`src/rtl/debug_command.sv`:
```
// debug_command: abstract-command engine. Decodes DMI command writes, owns data0/data1,
// sequences register/memory/exec requests into the halted core and reports busy/cmderr.
module debug_command (
  input  logic        clk,
  input  logic        rst_n,
  input  logic        cmd_wr,
  input  logic        data0_wr,
  input  logic        data1_wr,
  input  logic [31:0] dmi_wdata,
  input  logic [2:0]  cmderr_clr,
  output logic [31:0] data0,
  output logic [31:0] data1,
  output logic        busy,
  output logic [2:0]  cmderr,
  input  logic        halted,
  input  logic        exception,
  input  logic        abstract_write,
  input  logic        abstract_done,
  input  logic [31:0] abs_rdata,
  output logic        abstract,
  output logic [4:0]  abs_opcode,
  output logic [2:0]  abs_f3,
  output logic [11:0] abs_regno,
  output logic [31:0] abs_data,
  output logic [31:0] abs_addr,
  output logic [1:0]  abs_size
);

  localparam logic [4:0] OP_ACCESS_REG = 5'd0;
  localparam logic [4:0] OP_EXEC       = 5'd1;
  localparam logic [4:0] OP_READ_MEM   = 5'd2;
  localparam logic [4:0] OP_WRITE_MEM  = 5'd3;

  typedef enum logic [2:0] {S_IDLE, S_ISSUE, S_WAIT, S_EXEC, S_RECOVER} state_t;
  state_t state, state_nxt;

  logic [7:0]  c_type;
  logic [2:0]  c_size;
  logic        c_postinc, c_postexec, c_transfer, c_write;
  logic [15:0] c_regno;
  logic        is_reg, is_mem, is_nop, unsupported;
  logic        cmd_go, accept, resp_phase, exc, done_ev, capture;
  logic        cur_postinc, cur_postexec, cur_mem, seen_run;
  logic [15:0] cur_regno;
  logic        busy_nxt;
  logic [2:0]  cmderr_nxt;
  logic        unused_bits;

  assign c_type      = dmi_wdata[31:24];
  assign c_size      = dmi_wdata[22:20];
  assign c_postinc   = dmi_wdata[19];
  assign c_postexec  = dmi_wdata[18];
  assign c_transfer  = dmi_wdata[17];
  assign c_write     = dmi_wdata[16];
  assign c_regno     = dmi_wdata[15:0];
  assign unused_bits = dmi_wdata[23];

  assign is_reg = (c_type == 8'd0);
  assign is_mem = (c_type == 8'd2);
  assign is_nop = is_reg && !c_transfer && !c_postexec;
  // CSR (0x0000-0x0FFF) and GPR (0x1000-0x101F) windows are contiguous
  assign unsupported = !(is_reg || is_mem)
                    || (is_reg && c_size != 3'd2)
                    || (is_reg && c_transfer && c_regno > 16'h101F)
                    || (is_mem && c_size > 3'd2);

  assign cmd_go     = cmd_wr && (cmderr == 3'd0) && !busy;
  assign accept     = cmd_go && halted && !unsupported;
  assign resp_phase = (state == S_ISSUE) || (state == S_WAIT);
  assign exc        = exception && (resp_phase || state == S_EXEC);
  assign capture    = resp_phase && abstract_write;
  // postexec requests only complete from WAIT so the core sees a full issue cycle
  assign done_ev    = abstract_done && !exception
                   && ((state == S_ISSUE && !cur_postexec) || state == S_WAIT);
  assign abstract   = (state == S_ISSUE) && halted;

  always_comb begin
    state_nxt  = state;
    cmderr_nxt = cmderr & ~cmderr_clr;
    case (state)
      S_IDLE:          if (accept && !is_nop) state_nxt = S_ISSUE;
      S_ISSUE, S_WAIT: begin
        if (exc)                   state_nxt = S_RECOVER;
        else if (done_ev)          state_nxt = cur_postexec ? S_EXEC : S_IDLE;
        else if (state == S_ISSUE) state_nxt = S_WAIT;
      end
      S_EXEC: begin
        if (exc)                     state_nxt = S_RECOVER;
        else if (seen_run && halted) state_nxt = S_IDLE;
      end
      S_RECOVER:       if (halted) state_nxt = S_IDLE;
      default:         state_nxt = S_IDLE;
    endcase
    if (cmderr == 3'd0) begin
      if (exc)                               cmderr_nxt = 3'd3;
      else if (cmd_wr && busy)               cmderr_nxt = 3'd1;
      else if ((data0_wr || data1_wr) && busy) cmderr_nxt = 3'd1;
      else if (cmd_go && !halted)            cmderr_nxt = 3'd4;
      else if (cmd_go && unsupported)        cmderr_nxt = 3'd2;
    end
    busy_nxt = (state_nxt != S_IDLE) || accept;
  end

  always_ff @(posedge clk) begin
    if (!rst_n) begin
      state        <= S_IDLE;
      busy         <= 1'b0;
      cmderr       <= 3'd0;
      data0        <= 32'd0;
      data1        <= 32'd0;
      abs_opcode   <= 5'd0;
      abs_f3       <= 3'd0;
      abs_regno    <= 12'd0;
      abs_data     <= 32'd0;
      abs_addr     <= 32'd0;
      abs_size     <= 2'd0;
      cur_regno    <= 16'd0;
      cur_postinc  <= 1'b0;
      cur_postexec <= 1'b0;
      cur_mem      <= 1'b0;
      seen_run     <= 1'b0;
    end else begin
      state  <= state_nxt;
      busy   <= busy_nxt;
      cmderr <= cmderr_nxt;

      if (capture)                data0 <= abs_rdata;
      else if (data0_wr && !busy) data0 <= dmi_wdata;

      if (done_ev && cur_postinc && cur_mem) data1 <= data1 + (32'd1 << abs_size);
      else if (data1_wr && !busy)            data1 <= dmi_wdata;

      if (state != S_EXEC) seen_run <= 1'b0;
      else if (!halted)    seen_run <= 1'b1;

      if (accept) begin
        if (is_mem)          abs_opcode <= c_write ? OP_WRITE_MEM : OP_READ_MEM;
        else if (c_transfer) abs_opcode <= OP_ACCESS_REG;
        else                 abs_opcode <= OP_EXEC;
        if (is_mem)          abs_f3 <= {c_write, 2'b00};
        else if (c_transfer) abs_f3 <= {c_write, (c_regno < 16'h1000), c_postexec};
        else                 abs_f3 <= 3'b001;
        abs_regno    <= is_reg ? c_regno[11:0] : 12'd0;
        abs_data     <= data0;
        abs_addr     <= data1;
        abs_size     <= c_size[1:0];
        cur_regno    <= c_regno;
        cur_postinc  <= c_postinc && (is_mem || c_transfer);
        cur_postexec <= is_reg && c_postexec;
        cur_mem      <= is_mem;
      end else if (done_ev && cur_postinc && !cur_mem) begin
        cur_regno <= cur_regno + 16'd1;
        abs_regno <= cur_regno[11:0] + 12'd1;
      end
    end
  end

endmodule

```
`config.mk`:
```
export PLATFORM = ihp-sg13g2
export DESIGN_NAME = debug_command
export DESIGN_NICKNAME = d
export VERILOG_FILES = /design/src/rtl/debug_command.sv
export SDC_FILE = /design/constraint.sdc
export NUM_CORES = 1
export LEC_CHECK = 0
export ABC_CLOCK_PERIOD_IN_PS = 2520
export BUFFER_PORTS_ARGS = -buffer_cell sg13g2_buf_1
export CAP_MARGIN = 40
export CORE_MARGIN = 20
export CORE_UTILIZATION = 45
export CTS_CLUSTER_DIAMETER = 120
export CTS_CLUSTER_SIZE = 7
export DETAILED_ROUTE_END_ITERATION = 10
export GPL_ROUTABILITY_DRIVEN = 0
export PLACE_DENSITY = 0.65
export SLEW_MARGIN = 10
export SYNTH_ARGS = -nofsm -noshare
export SYNTH_HDL_FRONTEND = slang
export SYNTH_SLANG_ARGS = --single-unit
```
`constraint.sdc`:
```
create_clock -name clk -period 2.52 [get_ports clk]
set_clock_uncertainty 0.15 [all_clocks]
set_input_delay 0.126 -clock clk [delete_from_list [all_inputs] [get_ports clk]]
set_output_delay 0.126 -clock clk [all_outputs]
set_load 0.01 [all_outputs]
```
`ihp-sg13g2_excerpts/config.mk`:
```
# From ihp-sg13g2/config.mk (excerpt)
# A value set with ?= is a default, which the design's own settings replace.
export DONT_USE_CELLS += \
sg13g2_lgcp_1 \
sg13g2_sighold \
sg13g2_slgcp_1 \
sg13g2_dfrbp_2
export IO_PLACER_V ?= Metal2
export IO_PLACER_H ?= Metal3
export CORE_MARGIN ?= 17.5
export PLACE_DENSITY ?= 0.65
export MIN_ROUTING_LAYER    ?= Metal2
export MAX_ROUTING_LAYER    ?= Metal5
```
`ihp-sg13g2_excerpts/tech.lef`:
```
# From ihp-sg13g2/lef/sg13g2_tech.lef (excerpt)
LAYER Metal1
  TYPE ROUTING ;
  DIRECTION HORIZONTAL ;
  PITCH 0.42 ;
  WIDTH 0.16 ;
END Metal1
LAYER Metal2
  TYPE ROUTING ;
  DIRECTION VERTICAL ;
  PITCH 0.48 ;
  WIDTH 0.20 ;
END Metal2
LAYER Metal3
  TYPE ROUTING ;
  DIRECTION HORIZONTAL ;
  PITCH 0.42 ;
  WIDTH 0.20 ;
END Metal3
LAYER Metal4
  TYPE ROUTING ;
  DIRECTION VERTICAL ;
  PITCH 0.48 ;
  WIDTH 0.20 ;
END Metal4
LAYER Metal5
  TYPE ROUTING ;
  DIRECTION HORIZONTAL ;
  PITCH 0.42 ;
  WIDTH 0.20 ;
END Metal5
# From ihp-sg13g2/lef/sg13g2_stdcell.lef (excerpt)
SITE CoreSite
  CLASS CORE ;
  SIZE 0.48 BY 3.78 ;
END CoreSite
```
`ihp-sg13g2_excerpts/setRC.tcl`:
```
# From ihp-sg13g2/setRC.tcl (excerpt)
# Resistance in kohm and capacitance in pF, per um of wire. Final timing uses extracted values instead.
set_layer_rc -layer Metal2 -resistance 2.53519E-03 -capacitance 1.69121E-04
set_layer_rc -layer Metal3 -resistance 1.54329E-03 -capacitance 1.82832E-04
set_layer_rc -layer Metal4 -resistance 6.31424E-04 -capacitance 1.66454E-04
set_layer_rc -layer Metal5 -resistance 6.84051E-04 -capacitance 8.57431E-05
set_wire_rc -signal -resistance 2.07259E-03 -capacitance 1.73072E-04
set_wire_rc -clock -resistance 2.48603E-03 -capacitance 1.44812E-04
```
`ihp-sg13g2_excerpts/cells.lib`:
```
/* Parts of the Liberty data used for synthesis and timing (excerpt, values as in the source). It
   holds, for a selection of cell families, the type with the most instances after synthesis of the
   first run. Some cells of the worst setup path after synthesis of the first run are included.
   Delay tables are given for some arcs of that path, cut to the rows and columns near its slews and
   loads. Of an arc's conditions, only those that set its delay on the path are kept. The other
   tables are samples, cut to their first index points. Other cells, attributes and tables are
   omitted. */
/* ihp-sg13g2/lib/sg13g2_stdcell_typ_1p20V_25C.lib */
library (sg13g2_stdcell_typ_1p20V_25C) {
  delay_model : table_lookup;
  capacitive_load_unit (1,pf);
  leakage_power_unit : "1pW";
  time_unit : "1ns";
  voltage_unit : "1V";
  nom_temperature : 25;
  nom_voltage : 1.2;
  operating_conditions (sg13g2_stdcell_typ_1p20V_25C) {
    process : 1;
    temperature : 25;
    voltage : 1.2;
  }
  lu_table_template (TIMING_DELAY_7x7ds1) {
    variable_1 : input_net_transition;
    variable_2 : total_output_net_capacitance;
  }
  power_lut_template (passive_POWER_7x1ds1) {
    variable_1 : input_transition_time;
  }
  cell (sg13g2_a21oi_1) {
    area : 9.072;
    cell_leakage_power : 114.477;
    pin (Y) {
      direction : "output";
      function : "!((A1*A2)+B1)";
    }
    pin (A1) {
      direction : "input";
      capacitance : 0.00301392;
    }
    pin (A2) {
      direction : "input";
      capacitance : 0.00304949;
    }
    pin (B1) {
      direction : "input";
      capacitance : 0.00287829;
    }
  }
  cell (sg13g2_a221oi_1) {
    area : 14.5152;
    pin (Y) {
      direction : "output";
      function : "!((A1*A2)+(B1*B2)+C1)";
      timing () {
        related_pin : "A2";
        timing_sense : negative_unate;
        timing_type : combinational;
        when : "(A1 * B1 * !B2 * !C1)";
        cell_rise (TIMING_DELAY_7x7ds1) {
          index_1 ("0.0186, 0.0966");
          index_2 ("0.001, 0.0234, 0.039");
          values ( \
            "0.118621, 0.318279, 0.455509", \
            "0.148888, 0.349803, 0.48724" \
          );
        }
      }
    }
    pin (A1) {
      direction : "input";
      capacitance : 0.00296655;
    }
    pin (A2) {
      direction : "input";
      capacitance : 0.00300247;
    }
    pin (B1) {
      direction : "input";
      capacitance : 0.00292453;
    }
    pin (B2) {
      direction : "input";
      capacitance : 0.00302059;
    }
    pin (C1) {
      direction : "input";
      capacitance : 0.0028559;
    }
  }
  cell (sg13g2_and4_1) {
    area : 14.5152;
    pin (X) {
      direction : "output";
      function : "(A*B*C*D)";
      timing () {
        related_pin : "C";
        timing_sense : positive_unate;
        timing_type : combinational;
        cell_rise (TIMING_DELAY_7x7ds1) {
          index_1 ("0.0186, 0.0966");
          index_2 ("0.001, 0.0234");
          values ( \
            "0.135677, 0.218892", \
            "0.163985, 0.247489" \
          );
        }
      }
    }
    pin (A) {
      direction : "input";
      capacitance : 0.00236977;
    }
    pin (B) {
      direction : "input";
      capacitance : 0.00249579;
    }
    pin (C) {
      direction : "input";
      capacitance : 0.00249119;
    }
    pin (D) {
      direction : "input";
      capacitance : 0.00249915;
    }
  }
  cell (sg13g2_buf_1) {
    area : 7.2576;
    pin (X) {
      direction : "output";
      function : "A";
      timing () {
        related_pin : "A";
        timing_sense : positive_unate;
        timing_type : combinational;
        cell_rise (TIMING_DELAY_7x7ds1) {
          index_1 ("0.0186, 0.0966, 0.174");
          index_2 ("0.001, 0.0234");
          values ( \
            "0.0497009, 0.115315", \
            "0.0829743, 0.149228", \
            "0.103788, 0.170779" \
          );
        }
      }
    }
    pin (A) {
      direction : "input";
      capacitance : 0.00226339;
    }
  }
  cell (sg13g2_buf_4) {
    area : 14.5152;
    pin (X) {
      direction : "output";
      function : "A";
      timing () {
        related_pin : "A";
        timing_sense : positive_unate;
        timing_type : combinational;
        cell_rise (TIMING_DELAY_7x7ds1) {
          index_1 ("0.0186, 0.0966");
          index_2 ("0.001, 0.0936");
          values ( \
            "0.0708627, 0.146472", \
            "0.112562, 0.189354" \
          );
        }
      }
    }
    pin (A) {
      direction : "input";
      capacitance : 0.00370215;
    }
  }
  cell (sg13g2_dfrbpq_1) {
    area : 48.9888;
    cell_leakage_power : 510.516;
    pin (Q) {
      direction : "output";
      function : "IQ";
      timing () {
        related_pin : "CLK";
        timing_sense : non_unate;
        timing_type : rising_edge;
        cell_rise (TIMING_DELAY_7x7ds1) {
          index_1 ("0.0186, 0.0966, 0.174");
          index_2 ("0.001, 0.0234, 0.039");
          values ( \
            "0.156312, 0.221556, 0.264872", \
            "0.193883, 0.259702, 0.303134", \
            "0.219552, 0.28525, 0.328671" \
          );
        }
      }
    }
    pin (CLK) {
      direction : "input";
      capacitance : 0.00276968;
      internal_power () {
        rise_power (passive_POWER_7x1ds1) {
          index_1 ("0.0186, 0.0966, 0.174");
          values ( \
            "0.0110468, 0.0106605, 0.0106869" \
          );
        }
      }
    }
    pin (D) {
      direction : "input";
      capacitance : 0.00141962;
    }
    pin (RESET_B) {
      direction : "input";
      capacitance : 0.00508666;
    }
    ff (IQ,IQN) {
      clear : "RESET_B'";
      clocked_on : "CLK";
      next_state : "D";
    }
  }
  cell (sg13g2_nand2_1) {
    area : 7.2576;
    cell_leakage_power : 81.2456;
    pin (Y) {
      direction : "output";
      function : "!(A*B)";
    }
    pin (A) {
      direction : "input";
      capacitance : 0.00288593;
    }
    pin (B) {
      direction : "input";
      capacitance : 0.00297812;
    }
  }
  cell (sg13g2_nand3_1) {
    area : 9.072;
    pin (Y) {
      direction : "output";
      function : "!(A*B*C)";
      timing () {
        related_pin : "C";
        timing_sense : negative_unate;
        timing_type : combinational;
        cell_fall (TIMING_DELAY_7x7ds1) {
          index_1 ("0.0186, 0.0966");
          index_2 ("0.001, 0.0234");
          values ( \
            "0.0571511, 0.192513", \
            "0.0828929, 0.223763" \
          );
        }
      }
    }
    pin (A) {
      direction : "input";
      capacitance : 0.00287977;
    }
    pin (B) {
      direction : "input";
      capacitance : 0.00300949;
    }
    pin (C) {
      direction : "input";
      capacitance : 0.00297917;
    }
  }
  cell (sg13g2_o21ai_1) {
    area : 9.072;
    pin (Y) {
      direction : "output";
      function : "!((A1+A2)*B1)";
      timing () {
        related_pin : "A2";
        timing_sense : negative_unate;
        timing_type : combinational;
        cell_fall (TIMING_DELAY_7x7ds1) {
          index_1 ("0.0186, 0.0966, 0.174");
          index_2 ("0.001, 0.0234, 0.039");
          values ( \
            "0.0393224, 0.133673, 0.19786", \
            "0.0625656, 0.168741, 0.233757", \
            "0.0752713, 0.197652, 0.26575" \
          );
        }
      }
    }
    pin (A1) {
      direction : "input";
      capacitance : 0.00337155;
    }
    pin (A2) {
      direction : "input";
      capacitance : 0.0033406;
    }
    pin (B1) {
      direction : "input";
      capacitance : 0.00320963;
    }
  }
}
```
# Cells and area after synthesis of the first run, for the excerpt's cell types

Instances and area:

| cell type                     | number | total area (um^2) |
|---|---|---|
| nand2_1                       | 180    | 1,306.4 |
| dfrbpq_1                      | 169    | 8,279.1 |
| a21oi_1                       | 124    | 1,124.9 |
| buf_1                         | 73     | 529.8 |
| o21ai_1                       | 51     | 462.7 |
| nand3_1                       | 29     | 263.1 |
| a221oi_1                      | 13     | 188.7 |
| and4_1                        | 9      | 130.6 |
| buf_4                         | 7      | 101.6 |
| types not in the excerpt (25) | 377    | 3,949.6 |
| all cells                     | 1,032  | 16,336.5 |

# Slew, load and delay along the worst setup path after synthesis of the first run

OpenSTA, ideal clock, no wires.

Kind: register to register
Clock arrival at the launching flip-flop: 0.0000 ns

Arcs:

| cell type | timing arc | edges        | input transition (ns) | fanout | output load (pF) | cell delay (ns) | arrival at the output (ns) |
|---|---|---|---|---|---|---|---|
| dfrbpq_1  | CLK to Q   | rise to rise | 0.0000                | 2      | 0.0139           | 0.1847          | 0.1847 |
| buf_4     | A to X     | rise to rise | 0.0665                | 9      | 0.0279           | 0.1186          | 0.3034 |
| o21ai_1   | A2 to Y    | rise to fall | 0.0462                | 2      | 0.0057           | 0.0683          | 0.3717 |
| a221oi_1  | A2 to Y    | fall to rise | 0.0550                | 1      | 0.0027           | 0.1476          | 0.5193 |
| buf_2     | A to X     | rise to rise | 0.1036                | 7      | 0.0227           | 0.1295          | 0.6487 |
| and2_1    | A to X     | rise to rise | 0.0595                | 1      | 0.0023           | 0.0872          | 0.7359 |
| buf_1     | A to X     | rise to rise | 0.0251                | 4      | 0.0123           | 0.0855          | 0.8214 |
| and4_1    | C to X     | rise to rise | 0.0597                | 3      | 0.0090           | 0.1805          | 1.0020 |
| nand3_1   | C to Y     | rise to fall | 0.0630                | 2      | 0.0054           | 0.0991          | 1.1011 |
| a221oi_1  | A2 to Y    | fall to rise | 0.0830                | 1      | 0.0014           | 0.1473          | 1.2484 |

Arrival time: 1.2484 ns
Data required time: 2.2319 ns
Setup slack: 0.9835 ns

==> run summary, run 1 <==
via count - 8,991
DR vias/cell - 5.73
YS warnings - 1
hold wc startpoint - dmi_wdata[30]
Req. time, crit path - 2.61 ns
Post-DP Area - 0.0191 mm²
hold depth - 4
gr usage total - 11.2%
commonest non-fill, non-tap cell in the layout - buf_1
Final min period - 2.25 ns
crit path DAT - 2.35 ns
router iterations before antenna repair - 5
Die Height - 231 µm
Crit path largest cell delay - 0.41 ns
ys flop type - dfrbpq_1
routed length on Metal3 - 20,400 µm
Worst-Skew Late Latency - 0.37 ns
Setup Viol. Count Final - 0
Worst Setup Start Kind - flop
wirelength, routed - 45,100 µm
Reg-to-Reg Start - cmderr[1]
clock power share - 40.2%
Max-Cap Viols - 0
register bit total from synthesis - 169
Die Wd - 231 µm
headroom to the max-slew limit - 81.0%
leak pwr - 0.951 µW
FILL cells - 1,844
Clock Tree Buf Depth - 3
1st-iter DRT viols - 517
Clk pin slew, worst setup/hold paths - 0.03 ns
Internal - 5780 µW
remaining global-route overflow - 0
Residual DRC - 0
CTS tree - built
worst setup margin - 0.266 ns
Worst Tran Pin Value - 0.476 ns
clk sinks - 169
CP endpoint kind - flop
Comb power frac - 5.7%
r2r endpoint - abs_regno[7]
tapcell count - 0
area of the multi-input gates - 0.00706 mm²
Num CTS Buffers - 49
register share of total power - 54.1%
worst-path maximum fanout - 7
Core Box Area - 0.0352 mm²
DR WL/cell - 28.7 µm
CTS H-tree lvls - 5
post-route ant nets - 0
period utilization - 89.4%
max-fanout violation count - 1
first-pass GRT wire length - 68,000 µm
critical path cell sequence - nor3_1 > nand3b_1 > nor2_1 > and4_1 > buf_1 > nand4_1 > dlygate4sd3_1 > o21ai_1
die area - 0.0531 mm²
CP top delay family - simple AND/OR/NAND/NOR gates
Ant. Diodes - 0
Syn Inst Count - 1,032
largest net degree at the start of global routing - 17
Distinct cells, synth - 34
post-place setup slack - 0.541 ns
synthesis-to-layout area growth - 35.0%
Root Buffer - buf_8
Tightest Hold Check Type - primary input to flop
leading cell types in the layout, fill and taps excluded - buf_1 (323), nand2_1 (180), dfrbpq_1 (169), tiehi (169), a21oi_1 (124)
net switching power - 1160 µW
DRT Metal2 WL - 22,500 µm
sw frac - 16.7%
vias in the first global route - 9,213
R2R setup slack - 0.27 ns
Max Slew Vio Count - 0
crit path buf inv count - 2
RSZ-0062 raised after global routing - false
Setup TNS Final - 0 ns
Rows - 49
Final #Nets - 1,639
Setup Buffers After CTS - 0
FMAX - 444 MHz
Peak supply drop - 6.45 mV
Initial Utilization - 46.4%
Register Area - 0.00828 mm²
CP Class - flop to flop
I/O Buffers - 227
mapped cell area - 0.0163 mm²
Seq/Total Area, Yosys - 50.7%
slowest CP cell - dlygate4sd3_1
Worst Reg-to-Reg Cells - 8
initial antenna violation count - 0
HPWL Detailed - 35,600 µm
fin area - 0.0221 mm²
Final Hold Viols - 0
WHS Endpoint - data1[30]
Metal4 routed WL - 2110 µm
outcome - complete, but fails checks
I/O pin cnt - 231
share of cells above drive strength 1 - 3.76%
P per Cell Area - 315 mW/mm²
failing checks - fanout limit
Avg Cell Area, Syn - 15.8 µm²
[power groups by stage]
stage | Combinational, µW | Clock [µW] | Sequential [µW]
6_report | 396 | 2790 | 3760
5_1_grt | 437 | 2930 | 3760
4_1_cts | 390 | 2800 | 3750
3_5_place_dp | 305 | 0 | 3780
3_3_place_gp | 304 | 0 | 3780
2_1_floorplan | 166 | 0 | 3770
[metal layers]
| metal | global-route usage (%) | vias up | part of all wire, % |
|---|---|---|---|
| Metal5 | 0 | - | 0.19 |
| Metal4 | 0.220 | 12 | 4.7 |
| Metal3 | 17.9 | 299 | 45 |
| Metal2 | 27.9 | 4130 | 50 |
| Metal1 | - | 4550 | - |
[how the worst max path moves through the flow]
stage	slack [ns]	cells after the start	from	end
after CTS	0.32	8	cmderr[1]	abs_regno[7]
after global placement	0.60	9	dmi_wdata[5]	abs_data[10]
after floorplan	0.98	9	abs_size[1]	data1[15]
after global routing	0.12	8	cmderr[1]	abs_regno[7]
after detailed placement	0.54	9	dmi_wdata[5]	abs_addr[19]
final	0.27	8	cmderr[1]	abs_regno[7]
[tightest hold or removal path: cells and delay by family]
family | cells | cell delay, ns
buffers and inverters | 1 | 0.13
AO/OA/AOI/OAI | 2 | 0.11
multiplexers | 1 | 0.15
[synthesized netlist by cell type (all sizes together) (14+ instances only)]
master | instances | area [µm²]
nand2 | 182 | 1330
dfrbpq | 169 | 8280
a21oi | 124 | 1120
buf | 104 | 878
nor2 | 73 | 537
nor3 | 67 | 622
o21ai | 51 | 463
mux2 | 45 | 816
nor2b | 40 | 363
nand3 | 29 | 263
inv | 20 | 109
nand4 | 19 | 207
xor2 | 14 | 203
[stage by stage]
stage | cells | utilization (%) | power (µW) | hold slack (ns)
global route | 1570 | 62.6 | 7130 | 0.0373
finish | 1570 | 62.6 | 6940 | 0.0283
CTS | 1570 | 62.6 | 6950 | 0.000257
floorplan | 1202 | - | 3940 | 0.0766
detailed placement | 1425 | 54.2 | 4090 | 0.137
global placement | 1425 | 54.2 | 4090 | 0.131
[cell type report]
type | instances | share of cell area [%]
clock buffers | 49 | 6.82
clock inverters | 9 | 0.222
inverters | 20 | 0.494
multi-input cells | 737 | 32.0
flip-flops and latches | 169 | 37.5
tie cells | 172 | 5.66
repair buffers | 414 | 17.3
[registers in the layout, indices dropped and copies added (netlist names)]
signal        count
seen_run          1
data1            32
abs_opcode        2
cur_regno        12
abs_size          2
state             3
cur_postinc       1
data0            32
cmderr            3
cur_postexec      1
abs_addr         32
busy              1
abs_data         32
abs_regno        12
abs_f3            3
[cells by family after synthesis]
kind of cell	share of synthesized area (%)
other	0.0889
DFF	50.7
muxes	5.00
AOI/OAI and AO/OA	11.8
xor gates and xnor gates	2.31
and+or+nand+nor	24.1
buffers and inverters	6.04
[timing repair]
item | in CTS | in global routing
hold endpoints to repair | 94 | 0
resized for setup | 0 | 0
hold buffers | 87 | 0
(Power assumes the default switching activity.)
==> inputs of run 2 (changes only) <==
--- a/config.mk
+++ b/config.mk
@@ -8,5 +8,5 @@
 export ABC_CLOCK_PERIOD_IN_PS = 2520
-export BUFFER_PORTS_ARGS = -buffer_cell sg13g2_buf_1
+export BUFFER_PORTS_ARGS = -buffer_cell sg13g2_buf_2
 export CAP_MARGIN = 40
-export CORE_MARGIN = 20
+export CORE_MARGIN = 24
 export CORE_UTILIZATION = 45
==> constraint.sdc (replaced) <==
create_clock -name clk -period 2.52 [get_ports clk]
set_clock_uncertainty 0.15 [all_clocks]
set_input_delay 0.252 -clock clk [delete_from_list [all_inputs] [get_ports clk]]
set_output_delay 0.252 -clock clk [all_outputs]
set_load 0.01 [all_outputs]
==> run summary, run 2 (same netlist as run 1, synthesis figures left out) <==
Worst-Skew Late Latency - 0.37 ns
DR vias/cell - 5.69
CTS H-tree lvls - 5
first-pass GRT wire length - 68,700 µm
Setup TNS Final - 0 ns
die area - 0.0569 mm²
vias in the first global route - 9,113
post-place setup slack - 0.464 ns
Initial Utilization - 46.4%
headroom to the max-slew limit - 78.4%
gr usage total - 10.6%
Setup crit end - abs_addr[1]
Root Buffer - buf_8
Core Box Area - 0.0352 mm²
Peak supply drop - 6.59 mV
Setup Viol. Count Final - 0
Final min period - 2.10 ns
R2R setup slack - 0.50 ns
via count - 8,771
worst setup margin - 0.419 ns
tapcell count - 0
Req. time, crit path - 2.61 ns
commonest non-fill, non-tap cell in the layout - buf_2
P per Cell Area - 315 mW/mm²
DR WL/cell - 29.9 µm
Setup Buffers After CTS - 0
cts repair resizes - 0
router iterations before antenna repair - 5
Worst Reg-to-Reg Cells - 8
I/O pin cnt - 231
I/O Buffers - 227
failing checks - fanout limit
CTS tree - built
Max Slew Vio Count - 0
period utilization - 83.4%
Num CTS Buffers - 49
leak pwr - 0.943 µW
worst-path maximum fanout - 8
wirelength, routed - 46,000 µm
Clk pin slew, worst setup/hold paths - 0.03 ns
r2r endpoint - abs_addr[1]
Tot Pwr - 6940 µW
Reg-to-Reg Start - cmderr[1]
outcome - complete, but fails checks
Ant. Diodes - 0
RSZ-0062 raised after global routing - false
Die Wd - 239 µm
FMAX - 476 MHz
remaining global-route overflow - 0
Final Hold Viols - 0
Worst Tran Pin Value - 0.541 ns
synthesis-to-layout area growth - 34.7%
Clock Tree Buf Depth - 3
CP endpoint kind - flop
Die Height - 239 µm
Residual DRC - 0
1st-iter DRT viols - 538
largest net degree at the start of global routing - 17
Final Util - 62.5%
leading cell types in the layout, fill and taps excluded - buf_2 (232), nand2_1 (180), dfrbpq_1 (169), tiehi (169), a21oi_1 (124)
HPWL Detailed - 36,800 µm
Worst Setup Start Kind - primary input
Max-Cap Viols - 0
Worst Setup SP - dmi_wdata[11]
post-route ant nets - 0
Tightest Hold Check Type - primary input to flop
clk sinks - 169
share of cells above drive strength 1 - 18.7%
crit path DAT - 2.19 ns
initial antenna violation count - 0
Post-CTS Hold Buffers - 59
Final #Nets - 1,610
CP Class - primary input to flop
Rows - 49
max-fanout violation count - 1
[run 2: layout make-up]
| type | instances | area [µm²] |
|---|---|---|
| clock buffer | 49 | 1500 |
| sequential | 169 | 8280 |
| multi-input combinational | 737 | 7060 |
| clock inverter | 9 | 49.0 |
| tie | 172 | 1250 |
| fill | 1895 | 13200 |
| timing repair buffer | 385 | 3770 |
| inverter | 20 | 109 |
[run 2: worst min path at each step]
| stage | startpoint | end | slack, ns | cells past startpoint |
|---|---|---|---|---|
| detailed placement | abs_data[31] | abs_data[31] | 0.14 | 2 |
| global placement | abs_data[7] | abs_data[7] | 0.13 | 2 |
| finish | dmi_wdata[18] | cur_postexec | 0.03 | 3 |
| global route | dmi_wdata[18] | cur_postexec | 0.02 | 3 |
| floorplan | cur_postexec | cur_postexec | 0.13 | 2 |
| CTS | abstract_done | state[1] | 0.008 | 4 |
[run 2: routing by layer]
| metal | part of all wire, % | routed length (µm) | vias to the layer above | track usage (%) |
|---|---|---|---|---|
| Metal1 | - | - | 4487 | - |
| Metal3 | 46 | 21000 | 222 | 17.3 |
| Metal2 | 51 | 23300 | 4052 | 25.8 |
| Metal4 | 3.5 | 1610 | 10 | 0.378 |
| Metal5 | 0.16 | 75 | - | 0 |
[run 2: per-stage QoR]
| step | area, µm² | std cells | hold WS [ns] |
|---|---|---|---|
| 2_1_floorplan | 17600 | 1202 | 0.133 |
| 3_3_place_gp | 19500 | 1424 | 0.131 |
| 3_5_place_dp | 19500 | 1424 | 0.137 |
| 4_1_cts | 22000 | 1541 | 0.00788 |
| 5_1_grt | 22000 | 1541 | 0.0179 |
| 6_report | 22000 | 1541 | 0.0307 |
[run 2: critical path: stages]
cell and delay, ns:
dlygate4sd3_1 0.38, buf_2 0.13, nor4_1 0.16, a21oi_1 0.09, o21ai_1 0.21, nand4_1 0.38
buf_1 0.25, buf_1 0.18, nand2_1 0.07, a21oi_1 0.08
[run 2: report_power, final]
part,internal [µW],switching [µW]
registers,3700,52.4
clock network,1890,895
logic,184,213
total,5780,1160
==> inputs of run 3 (changes only) <==
Settings changed: ABC_AREA set to 1, ABC_CLOCK_PERIOD_IN_PS 2520 to 2100, PLACE_DENSITY 0.65 to 0.66.
Clock period 2.52 ns to 2.1 ns, I/O delays scaled along.
==> run summary, run 3 <==
Final Util - 65.0%
CP endpoint kind - flop
I/O pin cnt - 231
Final min period - 2.20 ns
Num CTS Buffers - 49
post-route ant nets - 0
headroom to the max-slew limit - 83.4%
register bit total from synthesis - 169
CP Class - flop to flop
critical path cell sequence - nand2_2 > nor2_1 > o21ai_1 > nand2_2 > nand4_1 > nor3_2 > nand4_1 > buf_2 > nor3_2 > nand4_1 > nor3_2 > nand2_2 > buf_1 > xnor2_1 > o21ai_1 > a21oi_1
initial antenna violation count - 0
Crit path largest cell delay - 0.23 ns
first-pass GRT wire length - 66,400 µm
FMAX - 455 MHz
sw frac - 17.0%
DRT Metal2 WL - 23,900 µm
failing checks - fanout limit, setup timing
ys flop type - dfrbpq_1
Max-Cap Viols - 0
die area - 0.0556 mm²
Post-DP Area - 0.0200 mm²
P per Cell Area - 369 mW/mm²
CP top delay family - simple AND/OR/NAND/NOR gates
share of cells above drive strength 1 - 20.4%
YS warnings - 1
RSZ-0062 raised after global routing - true
vias in the first global route - 9,128
register share of total power - 53.7%
Final #Nets - 1,765
synthesis-to-layout area growth - 42.5%
router iterations before antenna repair - 5
cell taking the most area after synthesis - dfrbpq_1
Req. time, crit path - 2.19 ns
top post-synthesis cells by area - dfrbpq_1 (52%), a21oi_1 (10%), o21ai_1 (7.5%)
mapped cell area - 0.0159 mm²
Setup TNS Final - -0.556 ns
period utilization - 105%
routed length on Metal3 - 18,900 µm
Worst Setup Start Kind - flop
Hold WS - 0.0182 ns
net switching power - 1420 µW
clk sinks - 169
remaining global-route overflow - 0
leading cell types in the layout, fill and taps excluded - buf_2 (247), a21oi_1 (180), tiehi (169)
Yosys top cell area share - 52.2%
Syn Inst Count - 1,087
Root Buffer - buf_8
final std cells w/o fill - 1,697
count leader, synth - a21oi_1
Worst Tran Pin Value - 0.415 ns
worst setup margin - -0.0983 ns
1st-iter DRT viols - 554
max-fanout violation count - 1
Die Wd - 236 µm
# placed instances - 1,563
worst-path maximum fanout - 7
I/O Buffers - 227
Seq/Total Area, Yosys - 52.2%
gr usage total - 10.6%
Initial Utilization - 45.6%
largest net degree at the start of global routing - 17
crit path buf inv count - 2
Comb power frac - 5.9%
Die Height - 236 µm
tapcell count - 0
Tightest Hold Check Type - primary input to flop
Metal4 routed WL - 2250 µm
Internal - 6920 µW
clock power share - 40.5%
Setup Viol. Count Final - 9
Max Slew Vio Count - 0
Ant. Diodes - 0
Avg Cell Area, Syn - 14.6 µm²
Rows - 49
outcome - complete, but fails checks
Clock Tree Buf Depth - 3
Clk pin slew, worst setup/hold paths - 0.03 ns
Worst-Skew Late Latency - 0.37 ns
DR vias/cell - 5.42
Peak supply drop - 8.23 mV
Final Hold Viols - 0
CTS H-tree lvls - 5
slowest CP cell - dfrbpq_2
fin area - 0.0226 mm²
commonest non-fill, non-tap cell in the layout - buf_2
HPWL Detailed - 36,100 µm
Synth top cells by count - a21oi_1 (181), dfrbpq_1 (169), inv_1 (134)
via count - 9,197
DR WL/cell - 26.6 µm
CTS tree - built
leak pwr - 0.894 µW
crit path DAT - 2.29 ns
Residual DRC - 0
wirelength, routed - 45,100 µm
Core Box Area - 0.0348 mm²
Distinct cells, synth - 31
## run 3: cell count changes in the layout (fill, tap and decap cells not counted), moves of 45 or more
cell,delta
mux2_1,-45
nand2_1,-107
a21oi_1,+56
o21ai_1,+80
inv_1,+114
nor2_1,+51
buf_1,+46
## run 3: final cells by class
class                      instances  area (µm²)
tie                              172        1250
clock inverter                     9        49.0
sequential                       169        8290
inverter                         137         755
fill                            1857       12200
timing repair buffer             457        4510
multi-input combinational        703        6250
clock buffer                      50        1510
## run 3: cells by family after synthesis
group | synth area share, %
other cells | 0.0915
compound gates | 19.2
flops | 52.2
simple gates | 18.9
xor+xnor | 1.01
buf+inv | 8.61
## run 3: worst paths after layout
check	from	end	slack, ns	cells after the start
min reg2reg	seen_run	seen_run	0.15	2
max reg2reg	abs_size[1]	data1[27]	-0.1	16
min	dmi_wdata[26]	data1[26]	0.02	5
max	abs_size[1]	data1[27]	-0.1	16
## run 3: timing repair
action,4_1_cts,5_1_grt
gates cloned,0,0
hold endpoints to repair,56,0
setup buffers,9,15
endpoints found under the setup margin,10,35
hold buffers,52,0
resized for setup,4,16
pin swaps,2,9
## run 3: worst register-to-register path, delay by kind of cell, from the launching register on
family	cells	stage delay [ns]
compound gates	3	0.28
flops	1	0.23
xor+xnor	1	0.09
simple gates	10	1.13
buf+inv	2	0.21
## run 3: metal layers
layer	global-route usage [%]	part of all wire [%]
Metal3	15.9	42
Metal4	0.355	5.0
Metal2	27.3	53
Metal5	0	0
## run 3: per-stage QoR
step | worst slack [ns] | total power (µW)
2_1_floorplan | -0.349 | 4720
3_3_place_gp | -0.0330 | 4930
3_5_place_dp | -0.0861 | 4930
4_1_cts | -0.0435 | 8370
5_1_grt | -0.331 | 8570
6_report | -0.0983 | 8350
## run 3: power groups by stage
stage | Sequential [µW] | Combinational (µW) | Clock, µW
after floorplan | 4520 | 204 | 0
after global placement | 4510 | 415 | 0
after detailed placement | 4520 | 419 | 0
after CTS | 4480 | 486 | 3400
after global routing | 4480 | 542 | 3540
final | 4480 | 490 | 3380
